This run uses the IHP SG13G2 PDK with a modified .lib file. The gates' delay, capacitance and power values were changed, so the results differ from those of the original IHP SG13G2. The other PDK files (.lef, .gds, wire RC) are unchanged.

## src/rtl/fp_result_packer_if.sv

```systemverilog
`default_nettype none
// ============================================================================
// Module   : fp_result_packer_if
// Purpose  : Vector handshake bundle between the FP add path and the packer.
// Revision : 1.0 - initial release
// ============================================================================
interface fp_result_packer_if #(
    parameter int NUM_LANES = 16
);
    logic                      in_valid;
    logic                      in_ready;
    logic [NUM_LANES*32-1:0]   in_significand;
    logic [NUM_LANES*8-1:0]    in_exponent;
    logic [NUM_LANES-1:0]      in_sign;
    logic [NUM_LANES-1:0]      in_is_inf;
    logic [NUM_LANES-1:0]      in_is_nan;
    logic [NUM_LANES-1:0]      in_mask;
    logic                      out_valid;
    logic                      out_ready;
    logic [NUM_LANES*32-1:0]   out_result;
    logic [NUM_LANES-1:0]      out_mask;

    modport master (
        output in_valid, in_significand, in_exponent, in_sign, in_is_inf,
               in_is_nan, in_mask, out_ready,
        input  in_ready, out_valid, out_result, out_mask
    );

    modport slave (
        input  in_valid, in_significand, in_exponent, in_sign, in_is_inf,
               in_is_nan, in_mask, out_ready,
        output in_ready, out_valid, out_result, out_mask
    );
endinterface
`default_nettype wire

```

## src/rtl/fp_result_packer.sv

```systemverilog
`default_nettype none
// ============================================================================
// Module   : fp_result_packer
// Purpose  : Normalizes and packs add-path results into IEEE singles,
//            LANES_PER_CYCLE lanes per cycle. FP_PACK_DENORMAL_EN enables
//            denormal outputs instead of flush-to-zero.
// Revision : 1.0 - initial release
// ============================================================================
module fp_result_packer #(
    parameter int NUM_LANES       = 16,
    parameter int LANES_PER_CYCLE = 4
) (
    input  wire logic          clk,
    input  wire logic          reset,
    fp_result_packer_if.slave  bus
);
    localparam int GROUPS = NUM_LANES / LANES_PER_CYCLE;
    localparam int CW     = (GROUPS > 1) ? $clog2(GROUPS) : 1;

    localparam logic [1:0] c_IDLE    = 2'd0;
    localparam logic [1:0] c_CONVERT = 2'd1;
    localparam logic [1:0] c_DONE    = 2'd2;

    logic [1:0]                      r_state;
    logic [CW-1:0]                   r_count;
    logic [NUM_LANES*25-1:0]         r_sig;
    logic [NUM_LANES*8-1:0]          r_exp;
    logic [NUM_LANES-1:0]            r_sign;
    logic [NUM_LANES-1:0]            r_inf;
    logic [NUM_LANES-1:0]            r_nan;
    logic                            r_out_valid;
    logic [NUM_LANES*32-1:0]         r_out_result;
    logic [NUM_LANES-1:0]            r_out_mask;

    logic [NUM_LANES*25-1:0]         w_sig_trim;
    logic [LANES_PER_CYCLE*32-1:0]   w_packed;
    logic                            w_in_ready;
    logic                            w_accept;
    int                              w_base;

    function automatic logic [31:0] pack_lane(
        input logic [24:0] sig,
        input logic [7:0]  exp,
        input logic        sign,
        input logic        inf,
        input logic        nan
    );
        logic [23:0]       norm;
        logic signed [9:0] e;
        logic [4:0]        lz;
        logic [31:0]       res;
`ifdef FP_PACK_DENORMAL_EN
        logic signed [9:0] sh;
        logic [23:0]       den;
`endif
        norm = '0;
        e    = '0;
        lz   = '0;
        res  = '0;
        if (nan) begin
            res = 32'h7FFF_FFFF;
        end else if (inf) begin
            res = {sign, 8'hFF, 23'h0};
        end else if (sig != 25'h0) begin
            if (sig[24]) begin
                norm = sig[24:1];
                e    = $signed({2'b00, exp}) + 10'sd1;
            end else begin
                // Highest set bit is visited last and determines the count.
                for (int b = 0; b < 24; b++) begin
                    if (sig[b]) lz = 5'(23 - b);
                end
                norm = sig[23:0] << lz;
                e    = $signed({2'b00, exp}) - $signed({5'b00000, lz});
            end
            if (e >= 10'sd255) begin
                res = {sign, 8'hFF, 23'h0};
            end else if (e <= 10'sd0) begin
`ifdef FP_PACK_DENORMAL_EN
                if (e >= -10'sd22) begin
                    sh  = 10'sd1 - e;
                    den = norm >> sh[4:0];
                    res = {sign, 8'h00, den[22:0]};
                end else begin
                    res = {sign, 31'h0};
                end
`else
                res = {sign, 31'h0};
`endif
            end else begin
                res = {sign, e[7:0], norm[22:0]};
            end
        end
        return res;
    endfunction

    // Bits above the carry position never reach the packer.
    for (genvar l = 0; l < NUM_LANES; l++) begin : g_trim
        assign w_sig_trim[l*25 +: 25] = bus.in_significand[l*32 +: 25];
    end

    assign w_in_ready = (r_state == c_IDLE) || ((r_state == c_DONE) && bus.out_ready);
    assign w_accept   = bus.in_valid && w_in_ready;
    assign w_base     = int'(r_count) * LANES_PER_CYCLE;

    assign bus.in_ready   = w_in_ready;
    assign bus.out_valid  = r_out_valid;
    assign bus.out_result = r_out_result;
    assign bus.out_mask   = r_out_mask;

    always_comb begin
        w_packed = '0;
        for (int i = 0; i < LANES_PER_CYCLE; i++) begin
            w_packed[i*32 +: 32] = pack_lane(r_sig[(w_base+i)*25 +: 25],
                                             r_exp[(w_base+i)*8 +: 8],
                                             r_sign[w_base+i],
                                             r_inf[w_base+i],
                                             r_nan[w_base+i]);
        end
    end

    always_ff @(posedge clk or posedge reset) begin
        if (reset) begin
            r_state      <= c_IDLE;
            r_count      <= '0;
            r_sig        <= '0;
            r_exp        <= '0;
            r_sign       <= '0;
            r_inf        <= '0;
            r_nan        <= '0;
            r_out_valid  <= 1'b0;
            r_out_result <= '0;
            r_out_mask   <= '0;
        end else if (w_accept) begin
            r_sig       <= w_sig_trim;
            r_exp       <= bus.in_exponent;
            r_sign      <= bus.in_sign;
            r_inf       <= bus.in_is_inf;
            r_nan       <= bus.in_is_nan;
            r_out_mask  <= bus.in_mask;
            r_count     <= '0;
            r_state     <= c_CONVERT;
            r_out_valid <= 1'b0;
        end else begin
            case (r_state)
                c_CONVERT: begin
                    for (int i = 0; i < LANES_PER_CYCLE; i++) begin
                        r_out_result[(w_base+i)*32 +: 32] <= w_packed[i*32 +: 32];
                    end
                    if (r_count == CW'(GROUPS - 1)) begin
                        r_state     <= c_DONE;
                        r_out_valid <= 1'b1;
                    end else begin
                        r_count <= r_count + 1'b1;
                    end
                end
                c_DONE: begin
                    if (bus.out_ready) begin
                        r_state     <= c_IDLE;
                        r_out_valid <= 1'b0;
                    end
                end
                default: r_state <= c_IDLE;
            endcase
        end
    end
endmodule
`default_nettype wire
```

## src/flat_wrapper.sv

```systemverilog
// flat-port wrapper written by rule: the top's interface ports become plain ports
module fp_result_packer_flat 
#(
    parameter int NUM_LANES       = 16,
    parameter int LANES_PER_CYCLE = 4
)
  (clk, reset, bus_in_valid, bus_in_significand, bus_in_exponent, bus_in_sign, bus_in_is_inf, bus_in_is_nan, bus_in_mask, bus_out_ready, bus_in_ready, bus_out_valid, bus_out_result, bus_out_mask);
  fp_result_packer_if #(.NUM_LANES(NUM_LANES)) bus_i ();
  input  wire logic clk;
  input  wire logic reset;
  input wire logic [$bits(bus_i.in_valid)-1:0] bus_in_valid;
  input wire logic [$bits(bus_i.in_significand)-1:0] bus_in_significand;
  input wire logic [$bits(bus_i.in_exponent)-1:0] bus_in_exponent;
  input wire logic [$bits(bus_i.in_sign)-1:0] bus_in_sign;
  input wire logic [$bits(bus_i.in_is_inf)-1:0] bus_in_is_inf;
  input wire logic [$bits(bus_i.in_is_nan)-1:0] bus_in_is_nan;
  input wire logic [$bits(bus_i.in_mask)-1:0] bus_in_mask;
  input wire logic [$bits(bus_i.out_ready)-1:0] bus_out_ready;
  output wire logic [$bits(bus_i.in_ready)-1:0] bus_in_ready;
  output wire logic [$bits(bus_i.out_valid)-1:0] bus_out_valid;
  output wire logic [$bits(bus_i.out_result)-1:0] bus_out_result;
  output wire logic [$bits(bus_i.out_mask)-1:0] bus_out_mask;
  assign bus_i.in_valid = bus_in_valid;
  assign bus_i.in_significand = bus_in_significand;
  assign bus_i.in_exponent = bus_in_exponent;
  assign bus_i.in_sign = bus_in_sign;
  assign bus_i.in_is_inf = bus_in_is_inf;
  assign bus_i.in_is_nan = bus_in_is_nan;
  assign bus_i.in_mask = bus_in_mask;
  assign bus_i.out_ready = bus_out_ready;
  assign bus_in_ready = bus_i.in_ready;
  assign bus_out_valid = bus_i.out_valid;
  assign bus_out_result = bus_i.out_result;
  assign bus_out_mask = bus_i.out_mask;
  fp_result_packer #(.NUM_LANES(NUM_LANES), .LANES_PER_CYCLE(LANES_PER_CYCLE)) u_core (.clk(clk), .reset(reset), .bus(bus_i));
endmodule
```

## config.mk

```make
export PLATFORM = ihp-sg13g2
export DESIGN_NAME = fp_result_packer_flat
export DESIGN_NICKNAME = d
export VERILOG_FILES = /design/src/rtl/fp_result_packer_if.sv /design/src/rtl/fp_result_packer.sv /design/src/flat_wrapper.sv
export SDC_FILE = /design/constraint.sdc
export NUM_CORES = 2
export LEC_CHECK = 0
export BUFFER_PORTS_ARGS = -buffer_cell sg13g2_buf_1
export CAP_MARGIN = 15
export CORE_ASPECT_RATIO = 0.8
export CORE_MARGIN = 20
export CORE_UTILIZATION = 60
export CTS_BUF_LIST = sg13g2_buf_16
export CTS_CLUSTER_SIZE = 8
export DETAILED_ROUTE_END_ITERATION = 8
export GPL_ROUTABILITY_DRIVEN = 0
export HOLD_SLACK_MARGIN = 0.06
export LIB_FILES = /design/modified/sg13g2_stdcell_typ_1p20V_25C.lib
export PLACE_DENSITY = 0.86
export SYNTH_ARGS = -nofsm -noshare
export SYNTH_HDL_FRONTEND = slang
export SYNTH_SLANG_ARGS = --single-unit
export TNS_END_PERCENT = 10
```

## constraint.sdc

```tcl
create_clock -name clk -period 20.7 [get_ports clk]
set_input_delay 4.14 -clock clk [delete_from_list [all_inputs] [get_ports clk]]
set_output_delay 4.14 -clock clk [all_outputs]
set_load 0.02 [all_outputs]
```

## ihp-sg13g2_excerpts/config.mk

```make
# From ihp-sg13g2/config.mk (excerpt)
# A value set with ?= is a default, which the design's own settings replace.
export DONT_USE_CELLS += \
sg13g2_lgcp_1 \
sg13g2_sighold \
sg13g2_slgcp_1 \
sg13g2_dfrbp_2
export CORE_MARGIN ?= 17.5
export PLACE_DENSITY ?= 0.65
export MIN_ROUTING_LAYER    ?= Metal2
export MAX_ROUTING_LAYER    ?= Metal5
```

## ihp-sg13g2_excerpts/tech.lef

```lef
# From ihp-sg13g2/lef/sg13g2_tech.lef (excerpt)
LAYER Metal1
  TYPE ROUTING ;
  DIRECTION HORIZONTAL ;
  PITCH 0.42 ;
  WIDTH 0.16 ;
END Metal1
LAYER Metal2
  TYPE ROUTING ;
  DIRECTION VERTICAL ;
  PITCH 0.48 ;
  WIDTH 0.20 ;
END Metal2
LAYER Metal3
  TYPE ROUTING ;
  DIRECTION HORIZONTAL ;
  PITCH 0.42 ;
  WIDTH 0.20 ;
END Metal3
LAYER Metal4
  TYPE ROUTING ;
  DIRECTION VERTICAL ;
  PITCH 0.48 ;
  WIDTH 0.20 ;
END Metal4
LAYER Metal5
  TYPE ROUTING ;
  DIRECTION HORIZONTAL ;
  PITCH 0.42 ;
  WIDTH 0.20 ;
END Metal5
# From ihp-sg13g2/lef/sg13g2_stdcell.lef (excerpt)
SITE CoreSite
  CLASS CORE ;
  SIZE 0.48 BY 3.78 ;
END CoreSite
```

## ihp-sg13g2_excerpts/setRC.tcl

```tcl
# From ihp-sg13g2/setRC.tcl (excerpt)
# kohm/um and pF/um, for estimates until the routed wires are extracted.
set_layer_rc -layer Metal2 -resistance 2.53519E-03 -capacitance 1.69121E-04
set_layer_rc -layer Metal3 -resistance 1.54329E-03 -capacitance 1.82832E-04
set_layer_rc -layer Metal4 -resistance 6.31424E-04 -capacitance 1.66454E-04
set_layer_rc -layer Metal5 -resistance 6.84051E-04 -capacitance 8.57431E-05
set_wire_rc -signal -resistance 2.07259E-03 -capacitance 1.73072E-04
set_wire_rc -clock -resistance 2.48603E-03 -capacitance 1.44812E-04
```

## ihp-sg13g2_excerpts/modified/cells.lib

```liberty
/* modified .lib (not the original values) */
/* An excerpt, not the whole library; the values are the modified ones that the flow read. Cells:
   for some kinds of gate, the type with the most total area after synthesis. Some cells of the
   worst setup path after layout are included. Delay tables are given for some arcs of that path,
   cut to the rows and columns near its slews and loads. The other tables are samples, cut to their
   first index points. Everything else is left out. */
/* /design/modified/sg13g2_stdcell_typ_1p20V_25C.lib (modified) */
library (sg13g2_stdcell_typ_1p20V_25C) {
  delay_model : table_lookup;
  capacitive_load_unit (1,pf);
  leakage_power_unit : "1pW";
  time_unit : "1ns";
  voltage_unit : "1V";
  nom_voltage : 1.2;
  power_lut_template (POWER_7x7ds1) {
    variable_1 : input_transition_time;
    variable_2 : total_output_net_capacitance;
  }
  lu_table_template (TIMING_DELAY_7x7ds1) {
    variable_1 : input_net_transition;
    variable_2 : total_output_net_capacitance;
  }
  power_lut_template (passive_POWER_7x1ds1) {
    variable_1 : input_transition_time;
  }
  cell (sg13g2_a21oi_1) {
    area : 9.072;
    cell_leakage_power : 141.951;
    pin (Y) {
      direction : "output";
      function : "!((A1*A2)+B1)";
      timing () {
        related_pin : "A1";
        timing_sense : negative_unate;
        timing_type : combinational;
        cell_rise (TIMING_DELAY_7x7ds1) {
          index_1 ("0.0186, 0.0966");
          index_2 ("0.001, 0.0234, 0.039");
          values ( \
            "0.0347135, 0.13224, 0.198865", \
            "0.0537594, 0.15626, 0.223198" \
          );
        }
      }
    }
    pin (A1) {
      direction : "input";
      capacitance : 0.00310434;
      rise_capacitance : 0.0030755;
      fall_capacitance : 0.00313318;
    }
    pin (A2) {
      direction : "input";
      capacitance : 0.00314097;
      rise_capacitance : 0.00318869;
      fall_capacitance : 0.00309325;
    }
    pin (B1) {
      direction : "input";
      capacitance : 0.00296464;
      rise_capacitance : 0.00303726;
      fall_capacitance : 0.00289202;
    }
  }
  cell (sg13g2_and2_1) {
    area : 9.072;
    cell_leakage_power : 167.884;
    pin (X) {
      direction : "output";
      function : "(A*B)";
      timing () {
        related_pin : "A";
        timing_sense : positive_unate;
        timing_type : combinational;
        cell_rise (TIMING_DELAY_7x7ds1) {
          index_1 ("0.0186, 0.0966");
          index_2 ("0.001, 0.0234");
          values ( \
            "0.0656345, 0.133731", \
            "0.0975023, 0.166563" \
          );
        }
      }
    }
    pin (A) {
      direction : "input";
      capacitance : 0.00205947;
      rise_capacitance : 0.00206094;
      fall_capacitance : 0.002058;
    }
    pin (B) {
      direction : "input";
      capacitance : 0.00205426;
      rise_capacitance : 0.0020975;
      fall_capacitance : 0.00201102;
    }
  }
  cell (sg13g2_buf_1) {
    area : 7.2576;
    cell_leakage_power : 147.825;
    pin (X) {
      direction : "output";
      function : "A";
      timing () {
        related_pin : "A";
        timing_sense : positive_unate;
        timing_type : combinational;
        cell_rise (TIMING_DELAY_7x7ds1) {
          index_1 ("0.0186, 0.0966, 0.174, 0.3294");
          index_2 ("0.001, 0.0234, 0.039, 0.0648");
          values ( \
            "0.05318, 0.123387, 0.170013, 0.246976", \
            "0.0887825, 0.159674, 0.206376, 0.283218", \
            "0.111053, 0.182734, 0.229347, 0.306319", \
            "0.142212, 0.216893, 0.263419, 0.340043" \
          );
        }
      }
    }
    pin (A) {
      direction : "input";
      capacitance : 0.00174281;
      rise_capacitance : 0.0017654;
      fall_capacitance : 0.00172022;
    }
  }
  cell (sg13g2_dfrbpq_1) {
    area : 48.9888;
    cell_leakage_power : 633.04;
    pin (Q) {
      direction : "output";
      function : "IQ";
      timing () {
        related_pin : "CLK";
        timing_sense : non_unate;
        timing_type : rising_edge;
        cell_rise (TIMING_DELAY_7x7ds1) {
          index_1 ("0.0186, 0.0966");
          index_2 ("0.001, 0.0234");
          values ( \
            "0.104729, 0.148443", \
            "0.129902, 0.174" \
          );
        }
      }
    }
    pin (CLK) {
      direction : "input";
      capacitance : 0.00274198;
      rise_capacitance : 0.00293966;
      fall_capacitance : 0.00251136;
      internal_power () {
        rise_power (passive_POWER_7x1ds1) {
          index_1 ("0.0186, 0.0966, 0.174");
          values ( \
            "0.00883744, 0.0085284, 0.00854952" \
          );
        }
      }
    }
    pin (D) {
      direction : "input";
      capacitance : 0.00140542;
      rise_capacitance : 0.00139543;
      fall_capacitance : 0.00141542;
    }
    pin (RESET_B) {
      direction : "input";
      capacitance : 0.00503579;
      rise_capacitance : 0.00504562;
      fall_capacitance : 0.0050276;
    }
    ff (IQ,IQN) {
      clear : "RESET_B'";
      clocked_on : "CLK";
      next_state : "D";
    }
  }
  cell (sg13g2_inv_1) {
    area : 5.4432;
    cell_leakage_power : 80.0141;
    pin (Y) {
      direction : "output";
      function : "!(A)";
      timing () {
        related_pin : "A";
        timing_sense : negative_unate;
        timing_type : combinational;
        cell_rise (TIMING_DELAY_7x7ds1) {
          index_1 ("0.0186, 0.0966");
          index_2 ("0.001, 0.0234, 0.039");
          values ( \
            "0.0125445, 0.0517871, 0.0781636", \
            "0.0242984, 0.0777012, 0.105129" \
          );
        }
      }
    }
    pin (A) {
      direction : "input";
      capacitance : 0.0025807;
      rise_capacitance : 0.00262728;
      fall_capacitance : 0.00253414;
    }
  }
  cell (sg13g2_mux2_1) {
    area : 18.144;
    cell_leakage_power : 221.705;
    pin (X) {
      direction : "output";
      function : "(!S*A0)+(S*A1)";
      timing () {
        related_pin : "A0";
        timing_sense : positive_unate;
        timing_type : combinational;
        cell_rise (TIMING_DELAY_7x7ds1) {
          index_1 ("0.0186, 0.0966, 0.174");
          index_2 ("0.001, 0.0234");
          values ( \
            "0.0575442, 0.108982", \
            "0.0834113, 0.135091", \
            "0.101014, 0.153344" \
          );
        }
      }
      internal_power () {
        related_pin : "S";
        rise_power (POWER_7x7ds1) {
          index_1 ("0.0186, 0.0966");
          index_2 ("0.001, 0.0234");
          values ( \
            "0.00517376, 0.0053907", \
            "0.0051217, 0.00532764" \
          );
        }
      }
    }
    pin (A0) {
      direction : "input";
      capacitance : 0.00228005;
      rise_capacitance : 0.00231487;
      fall_capacitance : 0.00224523;
    }
    pin (A1) {
      direction : "input";
      capacitance : 0.00236538;
      rise_capacitance : 0.00240006;
      fall_capacitance : 0.0023307;
    }
    pin (S) {
      direction : "input";
      capacitance : 0.00414125;
      rise_capacitance : 0.0041792;
      fall_capacitance : 0.0041033;
    }
  }
  cell (sg13g2_nand2_1) {
    area : 7.2576;
    cell_leakage_power : 69.8712;
    pin (Y) {
      direction : "output";
      function : "!(A*B)";
    }
    pin (A) {
      direction : "input";
      capacitance : 0.00219331;
      rise_capacitance : 0.00222501;
      fall_capacitance : 0.00216161;
    }
    pin (B) {
      direction : "input";
      capacitance : 0.00226337;
      rise_capacitance : 0.00235298;
      fall_capacitance : 0.00217375;
    }
  }
  cell (sg13g2_nand2b_1) {
    area : 9.072;
    pin (Y) {
      direction : "output";
      function : "!(!A_N*B)";
      timing () {
        related_pin : "A_N";
        timing_sense : positive_unate;
        timing_type : combinational;
        cell_rise (TIMING_DELAY_7x7ds1) {
          index_1 ("0.0186, 0.0966");
          index_2 ("0.001, 0.0234");
          values ( \
            "0.0296912, 0.0670109", \
            "0.0487014, 0.0863464" \
          );
        }
      }
    }
    pin (A_N) {
      direction : "input";
      capacitance : 0.00170406;
      rise_capacitance : 0.0017268;
      fall_capacitance : 0.00168132;
    }
    pin (B) {
      direction : "input";
      capacitance : 0.00229928;
      rise_capacitance : 0.00238922;
      fall_capacitance : 0.00220935;
    }
  }
  cell (sg13g2_nor2_1) {
    area : 7.2576;
    cell_leakage_power : 67.168;
    pin (Y) {
      direction : "output";
      function : "!(A+B)";
    }
    pin (A) {
      direction : "input";
      capacitance : 0.00261498;
      rise_capacitance : 0.00259047;
      fall_capacitance : 0.00263949;
    }
    pin (B) {
      direction : "input";
      capacitance : 0.00251039;
      rise_capacitance : 0.00257378;
      fall_capacitance : 0.00244699;
    }
  }
  cell (sg13g2_nor2b_1) {
    area : 9.072;
    pin (Y) {
      direction : "output";
      function : "!(A+!B_N)";
      timing () {
        related_pin : "B_N";
        timing_sense : positive_unate;
        timing_type : combinational;
        cell_rise (TIMING_DELAY_7x7ds1) {
          index_1 ("0.0186, 0.0966");
          index_2 ("0.001, 0.0234, 0.039");
          values ( \
            "0.0654204, 0.184911, 0.266625", \
            "0.0959404, 0.215656, 0.297621" \
          );
        }
      }
    }
    pin (A) {
      direction : "input";
      capacitance : 0.00251419;
      rise_capacitance : 0.00257775;
      fall_capacitance : 0.00245064;
    }
    pin (B_N) {
      direction : "input";
      capacitance : 0.0019487;
      rise_capacitance : 0.00197467;
      fall_capacitance : 0.00192274;
    }
  }
  cell (sg13g2_o21ai_1) {
    area : 9.072;
    cell_leakage_power : 130.439;
    pin (Y) {
      direction : "output";
      function : "!((A1+A2)*B1)";
      timing () {
        related_pin : "A1";
        timing_sense : negative_unate;
        timing_type : combinational;
        cell_rise (TIMING_DELAY_7x7ds1) {
          index_1 ("0.0186, 0.0966, 0.174");
          index_2 ("0.001, 0.0234, 0.039");
          values ( \
            "0.0481259, 0.161011, 0.238308", \
            "0.0686508, 0.184343, 0.261844", \
            "0.0819965, 0.204311, 0.282095" \
          );
        }
      }
      internal_power () {
        related_pin : "B1";
        rise_power (POWER_7x7ds1) {
          index_1 ("0.0186, 0.0966");
          index_2 ("0.001, 0.0234, 0.039");
          values ( \
            "0.00134639, 0.00175468, 0.00174862", \
            "0.00122446, 0.00156704, 0.00159802" \
          );
        }
      }
    }
    pin (A1) {
      direction : "input";
      capacitance : 0.00293325;
      rise_capacitance : 0.00301384;
      fall_capacitance : 0.00285266;
    }
    pin (A2) {
      direction : "input";
      capacitance : 0.00290632;
      rise_capacitance : 0.00306896;
      fall_capacitance : 0.00274368;
    }
    pin (B1) {
      direction : "input";
      capacitance : 0.00279238;
      rise_capacitance : 0.00287067;
      fall_capacitance : 0.00271409;
    }
  }
  cell (sg13g2_or2_1) {
    area : 9.072;
    cell_leakage_power : 174.64;
    pin (X) {
      direction : "output";
      function : "(A+B)";
      timing () {
        related_pin : "A";
        timing_sense : positive_unate;
        timing_type : combinational;
        cell_rise (TIMING_DELAY_7x7ds1) {
          index_1 ("0.0186, 0.0966");
          index_2 ("0.001, 0.0234");
          values ( \
            "0.0332564, 0.0721812", \
            "0.0551829, 0.0944165" \
          );
        }
      }
    }
    pin (A) {
      direction : "input";
      capacitance : 0.00187625;
      rise_capacitance : 0.00186907;
      fall_capacitance : 0.00188342;
    }
    pin (B) {
      direction : "input";
      capacitance : 0.00174581;
      rise_capacitance : 0.00178521;
      fall_capacitance : 0.00170641;
    }
  }
  cell (sg13g2_xnor2_1) {
    area : 14.5152;
    cell_leakage_power : 216.191;
    pin (Y) {
      direction : "output";
      function : "!(A^B)";
      timing () {
        related_pin : "A";
        timing_sense : non_unate;
        timing_type : combinational;
        cell_rise (TIMING_DELAY_7x7ds1) {
          index_1 ("0.0186, 0.0966, 0.174");
          index_2 ("0.001, 0.0234");
          values ( \
            "0.0337256, 0.115577", \
            "0.0508014, 0.135521", \
            "0.0614093, 0.152748" \
          );
        }
      }
    }
    pin (A) {
      direction : "input";
      capacitance : 0.00404769;
      rise_capacitance : 0.00407159;
      fall_capacitance : 0.00402379;
    }
    pin (B) {
      direction : "input";
      capacitance : 0.00366358;
      rise_capacitance : 0.00367892;
      fall_capacitance : 0.00364825;
    }
  }
}
```

# results with the modified .lib
* After elaboration in Yosys (flattened, before gate mapping) *
Cells that the tools add are included.

cells by class
  order comparisons = 12
  bitwise gates (word level) = 1
  mux-type cells = 200
  equality and inequality tests = 6
  shift-type cells = 20
  $mul = 4
  reductions and logical operators = 14
  add/sub/neg operators = 16

operator list
  kind                                                                 number
  bitwise mux 512 bit                                                  4
  variable shift 32 x 33 -> 512 bit (first input constant)             4
  variable part select 32 x 33 -> 512 bit                              4
  variable part select 400 x 32 -> 25 bit                              4
  two-way mux 5 bit                                                    112
  two-way mux 32 bit                                                   12
  variable part select 128 x 32 -> 8 bit                               3
  two-way mux 31 bit                                                   8
  two-way mux 10 bit                                                   16
  variable part select 128 x 8 -> 8 bit                                1
  nonzero test 25 bit                                                  4
  negation 32 -> 33 bit                                                3
  less-than comparator 32 x 6 -> 1 bit (second input constant)         3
  multiplier 32 x 6 -> 32 bit (second input constant)                  3
  << shifter 24 x 5 -> 23 bit                                          4
  two-way mux 23 bit                                                   4
  greater-or-equal comparator 10 x 9 -> 1 bit (second input constant)  4
  <= comparator 10 x 1 -> 1 bit (second input constant)                4
  adder 8 x 1 -> 9 bit (second input constant)                         4
  binary-select mux 1 bit (select 4 bit)                               9
  subtractor 8 x 5 -> 9 bit                                            4
  negation 9 -> 33 bit                                                 1
  two-way mux 1 bit                                                    24
  two-way mux 2 bit                                                    6
  21 further kinds                                                     28

word-level totals
  output and inout bits = 530
  input bits = 708
  register bits after elaboration = 1109

* Depth between registers and ports, before layout *
  word-level depth = 46
  gate-level depth with buffers = 25

* Least setup slack after synthesis *
No wires, ideal clock.

  kind = input-to-output
  from = in bus_out_ready
  to = out bus_in_ready
  required time = 16.560 ns
  stages = 3
  setup slack = 12.165 ns
  arrival = 4.395 ns
  buffers on the path = 1
  cell sequence = nand2b_1 nor2b_1 buf_1

between the ends
  longest elaborated chain between the ends = 2

ends and longest elaborated chain
  item               RTL line                 text
  from (decl)        flat_wrapper.sv:18       input wire logic [$bits(bus_i.out_ready)-1:0] bus_out_ready;
  logical AND 1 bit  fp_result_packer.sv:102  assign w_in_ready = (r_state == c_IDLE) || ((r_state == c_DONE) && bus.out_ready);
  logical OR 1 bit   fp_result_packer.sv:102
  to (decl)          flat_wrapper.sv:19       output wire logic [$bits(bus_i.in_ready)-1:0] bus_in_ready;

No other way between the ends.

* Worst setup path after layout *
Same ends and word-level chain as after synthesis.

* Cells and area after synthesis, for the excerpt's cell types *
instances and area
  library cell      number  area of all instances (µm²)
  dfrbpq_1          1109    54328.6
  mux2_1            784     14224.9
  o21ai_1           542     4917.0
  a21oi_1           481     4363.6
  buf_1             393     2852.2
  nand2_1           364     2641.8
  nor2_1            200     1451.5
  nand2b_1          89      807.4
  inv_1             103     560.6
  and2_1            61      553.4
  or2_1             43      390.1
  nor2b_1           35      317.5
  xnor2_1           19      275.8
  other types (25)  1115    19998.2
  total             5338    107682.8

* Cell delays on the worst setup path of the routed design *
Loads are pin plus wire capacitance. Wire resistance can move a delay away from a plain table lookup.

start of the path
  kind = input-to-output
  input arrival = 4.1400 ns

arcs
  library cell  timing arc  transitions  input wire delay (ns)  input transition (ns)  fanout  output load (pF)  arc delay (ns)  output arrival (ns)
  buf_1         A->X        rise->rise   0.0001                 0.0003                 1       0.0121            0.0794          4.2196
  nand2b_1      A_N->Y      rise->rise   0.0003                 0.0609                 2       0.0084            0.0523          4.2722
  nor2b_1       B_N->Y      rise->rise   0.0000                 0.0284                 5       0.0228            0.1855          4.4577
  buf_1         A->X        rise->rise   0.0003                 0.1833                 1       0.0375            0.2260          4.6840

at the end point
  arrival = 4.6855 ns
  required time = 16.5600 ns
  setup slack = 11.8745 ns

# results with the modified .lib
==> results.md <==
* Ranking of synthesized cells by area: dfrbpq_1, mux2_1, mux4_1
* Total CTS buffers at 188
* Die height at 419 um
* Initial Utilization at 60.8%
* Iteration-0 DRC count of the detailed router at 4,595
* Fmax at 0.113 GHz
* Syn Area/Cell at 20.2 um2
* MaxCap Viol Count at 0
* RSZ-0062 raised after global routing: no
* Die area at 0.215 mm2
* Total grt overflow at 0
* # clock sinks at 1,109
* Fin nets at 7,334
* Port Buffers at 1,125
* WP data arrival at 4.69 ns
* HP Class: flip-flop to flip-flop
* Post-Route WL at 311,000 um
* Final TNS setup at 0 ns
* First-pass GRT wire length at 437,000 um
* CTS root buf: buf_16
* H-tree Lvls at 5
* Finished Layout Cells at 6,639
* CP Launch Type: primary input
* Max-fanout violation count at 1
* Synth Flop Type: dfrbpq_1
* Placed insts at 6,436
* DRC at 0
* Failing checks: fanout limit
* Proportion of layout cells with a drive suffix above 1 at 3.62%
* Slew HR at 73.4%
* Share of Yosys cell area claimed by the top area cell type at 50.5%
* Count leader, synth: dfrbpq_1
* Period utilisation layout at 42.6%
* Clock Skews at 0.0264 ns
* Commonest cells post-synth: dfrbpq_1, mux2_1, o21ai_1, a21oi_1, buf_1
* Worst Path Required at 16.56 ns
* Number of global-route vias before repair at 49,188
* Post-CTS Resized at 0
* Critical path class: primary input to primary output
* TritonCTS clock tree: done
* Critical-path maximum fanout at 5
* Number of setup buffers added after CTS at 0
* DP HPWL at 244,000 um
* Metal3 Wirelength at 151,000 um
* Finish-stage setup viols at 0
* Synth Instances at 5,338
* Core area at 0.177 mm2
* Post-route ant nets at 0
* Via density per instance at 7.59
* Hold WS at 0.177 ns
* First-pass DRT Iterations at 5
* CTS Buffer Depth at 4
* Die W at 514 um
* Drt wl/cell at 46.9 um
* GRT Util Overall at 17.8%
* Register area share after synthesis at 50.5%
* Yosys cell types at 38
* Tmin final at 8.83 ns
* Synth Register Bits at 1,109
* Area leader, netlist: dfrbpq_1
* Placement row count at 99
* Crit end category: primary output
* Via count at 50,414
* Final Max Tran Viols at 0
* Syn_nets at 6,046
* WL Metal2 at 136,000 um
* DR WL Metal4 at 20,700 um
* Cell Area, Synth at 0.108 mm2
* Largest net degree at the start of global routing at 17
* Clk slew on worst S/H paths at 0.03 ns
* Ys Warns at 1
* Cts hold-fix bufs at 0
* Ports at 1,238
* Worst-Skew Late Latency at 0.42 ns
* Area growth syn-to-layout at 12.6%
* Initial antenna violation count at 8
* Fin. Hold Viols at 0
* Tightest Pin Transition at 0.668 ns
* Status: finished with violations
* # Taps at 0
[critical path, cell delays in order]
cell	delay (ns)
buf_1	0.08
nand2b_1	0.05
nor2b_1	0.19
buf_1	0.23
[cell usage in the layout (no fill, tap or decap), types with 35 or more instances in the layout]
master / n
mux4_1: 193
nand2b_1: 89
nand2_1: 364
nor3_1: 41
a221oi_1: 58
a21o_1: 50
nand3_1: 125
dfrbpq_1: 1109
inv_1: 104
and2_1: 61
or2_1: 43
buf_1: 1837
a21oi_1: 481
buf_16: 199
nand4_1: 43
nor2_1: 200
mux2_1: 784
a22oi_1: 98
o21ai_1: 542
nor2b_1: 35
[flip-flops by register name, indices dropped and copies added, names as in the netlist]
signal / flops
u_core.bus.out_mask: 16
u_core.bus.out_result: 512
u_core.bus.out_valid: 1
u_core.r_count: 2
u_core.r_exp: 128
u_core.r_inf: 16
u_core.r_nan: 16
u_core.r_sig: 400
u_core.r_sign: 16
u_core.r_state: 2
[kinds of logic after synthesis]
group / count (synthesis) / synth area share (%)
xor+xnor: 24 / 0.324
flops: 1109 / 50.5
mux: 977 / 20.0
simple gates: 1147 / 9.39
buf+inv: 845 / 8.72
compound gates: 1236 / 11.1
[per-stage QoR]
step / utilization [%] / instance area, um2 / worst slack (ns)
floorplan: - / 108000 / 5.79
detailed placement: 63.4 / 112000 / 11.91
CTS: 68.5 / 121000 / 11.90
global route: 68.5 / 121000 / 11.86
global placement: 63.4 / 112000 / 11.93
finish: 68.5 / 121000 / 11.87
[final timing paths]
kind	slack [ns]	end	cells past startpoint	start
max in group asynchronous	13.83	u_core.bus.out_result[30]	14	reset
worst min-delay path	0.18	u_core.bus.out_result[503]	2	u_core.bus.out_result[503]
worst max-delay path	11.87	bus_in_ready	4	bus_out_ready
worst max register to register	15.91	u_core.bus.out_result[45]	23	u_core.r_count[0]
min in group asynchronous	3.91	u_core.r_sig[338]	2	reset
worst min register to register	0.18	u_core.bus.out_result[503]	2	u_core.bus.out_result[503]
[layout make-up]
type | instances | area [um2]
diodes | 2 | 10.9
clock buffers | 199 | 9030
clock inverters | 2 | 12.7
fillers | 7100 | 55900
inverters | 106 | 582
multi-input cells | 3384 | 44000
flip-flops and latches | 1109 | 54300
repair buffers | 1837 | 13300
[routing by layer]
layer	up-vias	global-route usage, %	share of wire [%]
Metal1	22545	-	-
Metal2	24525	39.4	44
Metal3	3153	31.3	49
Metal4	191	0.841	6.6
Metal5	-	0.541	1.2
Power is not shown: default switching activity piles up to over one toggle a cycle in this logic, so the estimate is an artifact.
